### src/rtl/evolve_pkg.sv
// Shared gene field layout, FSM state encoding and type constants for the gene evolution controller.
// The MUT states exist only when GENE_EVOLVE_MUTATION_EN is defined.
package evolve_pkg;

  localparam int unsigned KEY_LSB   = 48;
  localparam int unsigned KEY_W     = 16;
  localparam int unsigned TYPE_BIT  = 47;
  localparam int unsigned ATTR_W    = 8;
  localparam int unsigned ATTR1_LSB = 16;
  localparam int unsigned ATTR2_LSB = 8;
  localparam int unsigned ATTR3_LSB = 0;

  localparam logic [7:0] HALF      = 8'h40;
  localparam logic       TYPE_NODE = 1'b0;
  localparam logic       TYPE_CONN = 1'b1;

  typedef enum logic [2:0] {
    StIdle,
    StFetch,
    StXover,
    StOut
`ifdef GENE_EVOLVE_MUTATION_EN
    , StMut1,
    StMut2,
    StMut3
`endif
  } state_e;

  // Bit offset of attribute 1..3 inside a gene word.
  function automatic int unsigned attr_lsb(logic [1:0] idx);
    unique case (idx)
      2'd1:    return ATTR1_LSB;
      2'd2:    return ATTR2_LSB;
      default: return ATTR3_LSB;
    endcase
  endfunction

endpackage

### src/rtl/gene_attr_mutator.sv
// Combinational replacement value for one gene attribute, chosen by gene type and attribute index.
module gene_attr_mutator
  import evolve_pkg::*;
(
  input  logic [7:0] rand_val,
  input  logic       gene_type,
  input  logic [1:0] attr_idx,
  output logic [7:0] attr_val
);

  always_comb begin
    attr_val = 8'h00;
    if (gene_type == TYPE_NODE) begin
      unique case (attr_idx)
        2'd1:    attr_val = rand_val;
        2'd2:    attr_val = {4'b0, rand_val[3:0]};
        2'd3:    attr_val = {5'b0, rand_val[2:0]};
        default: attr_val = 8'h00;
      endcase
    end else if (attr_idx == 2'd1) begin
      // Connection genes only carry an enable flag in attr1.
      attr_val = {7'b0, rand_val[0]};
    end
  end

endmodule

### src/rtl/gene_evolve_ctrl.sv
// Crossover/mutation controller producing one child genome from two parent gene streams.
// Define GENE_EVOLVE_MUTATION_EN to build the three per-attribute mutation stages.
module gene_evolve_ctrl
  import evolve_pkg::*;
#(
  parameter int unsigned GENE_W = 64,
  parameter int unsigned CNT_W  = 8
) (
  input  logic              clk,
  input  logic              rst_n,
  input  logic              start,
  input  logic [CNT_W-1:0]  num_genes,
  input  logic              bias,
  input  logic [7:0]        mutation_prob,
  input  logic [7:0]        rand_val,
  output logic              rand_next,
  input  logic [GENE_W-1:0] p1_gene,
  input  logic              p1_valid,
  output logic              p1_ready,
  input  logic [GENE_W-1:0] p2_gene,
  input  logic              p2_valid,
  output logic              p2_ready,
  output logic [GENE_W-1:0] child_gene,
  output logic              child_valid,
  input  logic              child_ready,
  output logic              busy,
  output logic              done
);

  state_e state_q, state_d;

  logic [CNT_W-1:0]  num_genes_q, idx_q, idx_inc;
  logic              bias_q, done_q;
  logic              pair_acc, out_acc, last_gene, take_p2;
  logic [GENE_W-1:0] p1_q, p2_q, gene_q;

  assign idx_inc   = idx_q + {{(CNT_W-1){1'b0}}, 1'b1};
  assign last_gene = (idx_inc == num_genes_q);
  assign pair_acc  = (state_q == StFetch) && p1_valid && p2_valid;
  assign out_acc   = (state_q == StOut) && child_ready;
  assign take_p2   = !bias_q && (rand_val > HALF);

`ifdef GENE_EVOLVE_MUTATION_EN
  logic [7:0] mprob_q, mut_val;
  logic [1:0] attr_idx;
  logic       mut_hit;

  // attr_idx == 0 means no mutation stage is active.
  always_comb begin
    attr_idx = 2'd0;
    unique case (state_q)
      StMut1:  attr_idx = 2'd1;
      StMut2:  attr_idx = 2'd2;
      StMut3:  attr_idx = 2'd3;
      default: attr_idx = 2'd0;
    endcase
  end

  assign mut_hit = (attr_idx != 2'd0) && (rand_val <= mprob_q);

  gene_attr_mutator u_mutator (
    .rand_val  (rand_val),
    .gene_type (gene_q[TYPE_BIT]),
    .attr_idx  (attr_idx),
    .attr_val  (mut_val)
  );
`else
  logic unused_mprob;
  assign unused_mprob = ^mutation_prob;
`endif

  always_comb begin
    state_d = state_q;
    unique case (state_q)
      StIdle:  if (start && (num_genes != '0)) state_d = StFetch;
      StFetch: if (pair_acc) state_d = StXover;
`ifdef GENE_EVOLVE_MUTATION_EN
      StXover: state_d = StMut1;
      StMut1:  state_d = StMut2;
      StMut2:  state_d = StMut3;
      StMut3:  state_d = StOut;
`else
      StXover: state_d = StOut;
`endif
      StOut:   if (child_ready) state_d = last_gene ? StIdle : StFetch;
      default: state_d = StIdle;
    endcase
  end

  always_ff @(posedge clk or negedge rst_n) begin
    if (!rst_n) begin
      state_q <= StIdle;
    end else begin
      state_q <= state_d;
    end
  end

  always_ff @(posedge clk or negedge rst_n) begin
    if (!rst_n) begin
      num_genes_q <= '0;
      bias_q      <= 1'b0;
      idx_q       <= '0;
      done_q      <= 1'b0;
      p1_q        <= '0;
      p2_q        <= '0;
      gene_q      <= '0;
`ifdef GENE_EVOLVE_MUTATION_EN
      mprob_q     <= 8'h00;
`endif
    end else begin
      done_q <= 1'b0;
      if ((state_q == StIdle) && start) begin
        num_genes_q <= num_genes;
        bias_q      <= bias;
        idx_q       <= '0;
        done_q      <= (num_genes == '0);
`ifdef GENE_EVOLVE_MUTATION_EN
        mprob_q     <= mutation_prob;
`endif
      end
      if (pair_acc) begin
        p1_q <= p1_gene;
        p2_q <= p2_gene;
      end
      if (state_q == StXover) begin
        gene_q <= take_p2 ? p2_q : p1_q;
      end
`ifdef GENE_EVOLVE_MUTATION_EN
      if (mut_hit) begin
        gene_q[attr_lsb(attr_idx) +: ATTR_W] <= mut_val;
      end
`endif
      if (out_acc) begin
        idx_q  <= idx_inc;
        done_q <= last_gene;
      end
    end
  end

  always_comb begin
    busy        = (state_q != StIdle);
    p1_ready    = (state_q == StFetch);
    p2_ready    = (state_q == StFetch);
    child_valid = (state_q == StOut);
    child_gene  = gene_q;
    done        = done_q;
`ifdef GENE_EVOLVE_MUTATION_EN
    rand_next   = (state_q == StXover) || (attr_idx != 2'd0);
`else
    rand_next   = (state_q == StXover);
`endif
  end

endmodule

### config.mk
export PLATFORM = ihp-sg13g2
export DESIGN_NAME = gene_evolve_ctrl
export DESIGN_NICKNAME = d
export VERILOG_FILES = /design/src/rtl/evolve_pkg.sv /design/src/rtl/gene_attr_mutator.sv /design/src/rtl/gene_evolve_ctrl.sv
export SDC_FILE = /design/constraint.sdc
export NUM_CORES = 1
export LEC_CHECK = 0
export ABC_AREA = 1
export BUFFER_PORTS_ARGS = -buffer_cell sg13g2_buf_1
export CAP_MARGIN = 10
export CELL_PAD_IN_SITES_DETAIL_PLACEMENT = 1
export CELL_PAD_IN_SITES_GLOBAL_PLACEMENT = 2
export CORE_MARGIN = 25
export CORE_UTILIZATION = 41
export CTS_BUF_LIST = sg13g2_buf_8
export DETAILED_ROUTE_END_ITERATION = 8
export PLACE_DENSITY = 0.95
export SLEW_MARGIN = 20
export SYNTH_ARGS = -nofsm -noshare
export SYNTH_HDL_FRONTEND = slang
export SYNTH_SLANG_ARGS = --single-unit
export TNS_END_PERCENT = 100
### constraint.sdc
create_clock -name clk -period 2.3 [get_ports clk]
set_input_delay 0.46 -clock clk [delete_from_list [all_inputs] [get_ports clk]]
set_output_delay 0.46 -clock clk [all_outputs]
set_load 0.01 [all_outputs]
======== Yosys cells after proc, flatten, opt, wreduce, memory -nomap -nowiden ========
Cells that the tools add are included.
cells by class
  equal/unequal tests ..................... 7
  muxes and demuxes ....................... 10
  $add $sub $neg .......................... 1
  reductions and logical operators ........ 13
  magnitude comparators ................... 1
operator list
  kind                   number
  $mux W64               1
  $mux W8                2
  $pmux W3 S4            1
  $mux W3                3
  $add A8 B1 Y8 const B  1
  $eq A8 B8 Y1           1
  $gt A8 B7 Y1 const B   1
  $logic_not A8 Y1       1
  $reduce_bool A8 Y1     1
  $eq A3 B2 Y1 const B   2
  $logic_and A1 B1 Y1    6
  $ne A2 B1 Y1 const B   2
  $eq A3 B1 Y1 const B   1
  $logic_not A3 Y1       1
  $mux W1                3
  $reduce_and A3 Y1      1
  $reduce_bool A3 Y1     1
  $ne A2 B2 Y1 const B   1
  $reduce_bool A2 Y1     1
  $logic_not A1 Y1       1
storage, ports and cells
  output and inout bits ................... 70
  bits of input ports ..................... 159
  logic and storage cells ................. 40
  bits in registers ....................... 213

======== Logic depth before layout (Yosys ltp) ========
  depth after elaboration ................. 5
  mapped depth ............................ 14
  gate-level depth less buffers ........... 13

======== Least setup slack after synthesis ========
No wires, ideal clock.
  path kind ............................... input to register
  from .................................... input rand_val[3]
  to ...................................... register gene_q[54], in the netlist child_gene[54]
  buffers on the path ..................... 2
  cell stages on the path ................. 8
  data arrival time ....................... 1.238 ns
  path slack .............................. 0.935 ns
  path through ............................ nor4_1 nand2_1 a21o_1 nand2_1 buf_1 buf_1 nor2_1 o21ai_1
between the ends
  cells in the longest elaborated chain, start to end .. 3
RTL lines
  what                  RTL line                 source
  from (decl)           gene_evolve_ctrl.sv:15   input logic [7:0] rand_val,
  $gt A8 B7 Y1          gene_evolve_ctrl.sv:41   assign take_p2 = !bias_q && (rand_val > HALF);
  $logic_and A1 B1 Y1   gene_evolve_ctrl.sv:41
  $mux W64              gene_evolve_ctrl.sv:126  gene_q <= take_p2 ? p2_q : p1_q;
  to (signal assigned)  gene_evolve_ctrl.sv:126
  to (decl)             gene_evolve_ctrl.sv:35   logic [GENE_W-1:0] p1_q, p2_q, gene_q;
Every way passes these cells.
A chain may end at the register's enable or synchronous reset.

======== Worst setup path after layout ========
  from .................................... register state_q[0]
  to ...................................... output rand_next
between the ends
  cells in the longest elaborated chain, start to end .. 1
RTL lines
  what                    RTL line                 source
  from (decl)             gene_evolve_ctrl.sv:30   state_e state_q, state_d;
  from (signal assigned)  gene_evolve_ctrl.sv:92   state_q <= StIdle;
  from (signal assigned)  gene_evolve_ctrl.sv:94   state_q <= state_d;
  $eq A3 B2 Y1            gene_evolve_ctrl.sv:150  rand_next = (state_q == StXover);
  to (decl)               gene_evolve_ctrl.sv:16   output logic rand_next,
Every way passes these cells.

==> reports/summary.txt <==
Leak: 1260 nW
Iteration-0 DRC Markers: 291
Crit path largest cell delay: 230 ps
WHS: 293 ps
Area grow syn2layout: 17.5%
Post-synthesis cell count: 767
Total grt overflow: 0
Initial Utilization: 41.8%
Fin crit period: 1650 ps
Hold-fix buffers, CTS: 0
Worst skew pair latency: 270 ps
Total wire length: 37.5 mm
CP max stage cell: dfrbpq_1
Comb power frac: 23.6%
Routability Congestion: 0.543
Status: completed
Die X: 250 um
Die height: 250 um
Clk sink count: 212
Worst-path maximum fanout: 8
Final setup margin: 650 ps
CTS tree: done
Share of layout cells above drive strength 1: 5.34%
Design Power: 13.2 mW
Fin crit share: 71.7%
Filler cells: 2551
Post-Place Setup Slack: 467 ps
H-tree level count: 2
Netlist Area Pre-Place: 16400 um^2
Area of the multi-input gates: 5470 um^2
Seq pwr share: 61.6%
Setup TNS: 0 ps
Skew final: 8.06 ps
Num CTS Buffers: 32
Most frequent CP cell: buf_1
FF+latch area: 10400 um^2
Vias in the first global route: 7143
Via count: 6596
Sw Ratio: 24.8%
Fmax: 606 MHz
Design Area, Final: 19300 um^2
Core box area: 39200 um^2
Mean Syn Cell Area: 21.4 um^2
Slew @ Worst Pin: 312 ps
Post-cts sizing count: 0
Critical Path AT: 1190 ps
Crit path cell chain: buf_1 -> nor2_1 -> buf_1 -> buf_1
Post-synthesis cell type count: 24
Crit end category: output pin
First-pass GRT wire length: 55.6 mm
N_diodes: 0
Post-DP Area: 18500 um^2
Rows: 52
Final core occ: 49.2%
Metal4 routed WL: 357 um
CP startpoint kind: flop
Main synth FF type: dfrbpq_1
Vias per cell: 6.07
DR top layer: Metal4
CTS Buffer Depth: 3
Synth top area share: 63.4%
Slew HR: 87.6%
Metal2 WL: 21.9 mm
Non-Filler Instances: 1087
Port Buffers: 220
DR WL/cell: 34.5 um
TritonRoute pass-1 iters: 4
Power Dens Cells: 684 nW/um^2
Syn Nets: 926
Cell taking the most area after synthesis: dfrbpq_1
Sw Pwr: 3.27 mW
Unrepaired setup endpoints after global routing: no
I/O pin count: 229
Clk pwr share: 14.8%
Largest net degree at the start of global routing: 9
DP Cell Count: 1053
Routed wl Metal3: 15.2 mm
Initial antenna violation count: 0
Setup violators final: 0
Final Hold Viols: 0
Critical Path RT: 1840 ps
Post-synthesis sequential area ratio: 63.4%
Tapcells inserted: 0
Post-DP HPWL: 30.6 mm
Residual DRC: 0
Internal Power: 9.91 mW
GRT Total Usage: 7.82%
R2R Setup Slk: 680 ps
Max Cap Violations: 0
Peak supply drop: 8.35 mV
Die ar.: 62400 um^2
Synth warn: 1
CP Class: flop to output pin
Synth area leaders: dfrbpq_1 63%, mux2_1 15%, o21ai_1 11%
Slew Limit Fails: 0
Clock Tree Root: buf_8
Flops & latches, synth: 212
Nets@finish: 1246
Clock transition at path regs: 40 ps
Setup Buffers After CTS: 0
ANT nets after route: 0
Hold crit path type: flop to flop
Max-fanout violation count: 0
worst paths after layout:
path	to	startpoint	cells after the start
setup / recovery	rand_next	state_q[0]	4
hold / removal	child_gene[0]	child_gene[0]	2
setup reg to reg	child_gene[45]	state_q[0]	7
hold reg to reg	child_gene[0]	child_gene[0]	2
max in group asynchronous	child_gene[25]	rst_n	4
min in group asynchronous	p1_q[41]	rst_n	2
routing by layer:
metal   vias to the layer above  GRT usage (%)
Metal1                     3489              -
Metal2                     3042           20.7
Metal3                       65           11.5
Metal4                        0              0
Metal5                        -              0
placed cells by master (no fill, tap or decap):
master	synthesis	final
a21o_1	1	1
a21oi_1	1	1
a21oi_2	1	1
and2_1	1	1
buf_1	41	325
buf_2	11	12
buf_4	0	1
buf_8	2	35
dfrbpq_1	212	212
inv_1	15	15
inv_4	0	1
mux2_1	133	133
nand2_1	37	37
nand2_2	5	5
nand2b_1	6	6
nand2b_2	1	1
nand3_1	9	9
nand3b_1	1	1
nand4_1	2	2
nor2_1	74	74
nor2_2	2	2
nor2b_1	1	1
nor4_1	3	3
o21ai_1	205	205
xnor2_1	2	2
xor2_1	1	1
logic make-up after synthesis:
group                  Yosys count  share of synthesized area [%]
buffers and inverters           69                           3.21
flip-flops                     212                           63.4
multiplexers                   133                           14.7
AND/OR/NAND/NOR                142                           6.82
XOR/XNOR                         3                          0.266
AO/OA/AOI/OAI                  208                           11.6
cells in the mapped netlist (2+ instances only):
cell,n
nand2_2,5
nand2b_1,6
xnor2_1,2
dfrbpq_1,212
buf_8,2
nor2_2,2
nor4_1,3
buf_1,41
nor2_1,74
o21ai_1,205
inv_1,15
mux2_1,133
buf_2,11
nand3_1,9
nand4_1,2
nand2_1,37
critical path, delay by kind of cell (launching register included):
family        cells  cell delay [ps]
flops             1              230
buf+inv           3              550
simple gates      1              140
power by group through the flow:
stage	logic (mW)	clock network, mW	registers (mW)
CTS	3.15	1.98	8.14
finish	3.11	1.95	8.12
global placement	3.02	0	8.12
floorplan	1.95	0	8.04
global route	3.48	2.12	8.27
detailed placement	3.12	0	8.19
flip-flops by register name, indices dropped and copies added (netlist names):
| name | cells |
|---|---|
| p2_q | 64 |
| bias_q | 1 |
| p1_q | 64 |
| state_q | 2 |
| num_genes_q | 8 |
| child_gene | 64 |
| done | 1 |
| idx_q | 8 |
layout make-up:
cell class / count / area share, %
Inverter: 15 / 0.424
Sequential cell: 212 / 53.9
Clock inverter: 1 / 0.0565
Clock buffer: 33 / 4.04
Timing Repair Buffer: 340 / 13.1
Multi-Input combinational cell: 486 / 28.4
No activity file was read; power rests on OpenSTA's default activity.
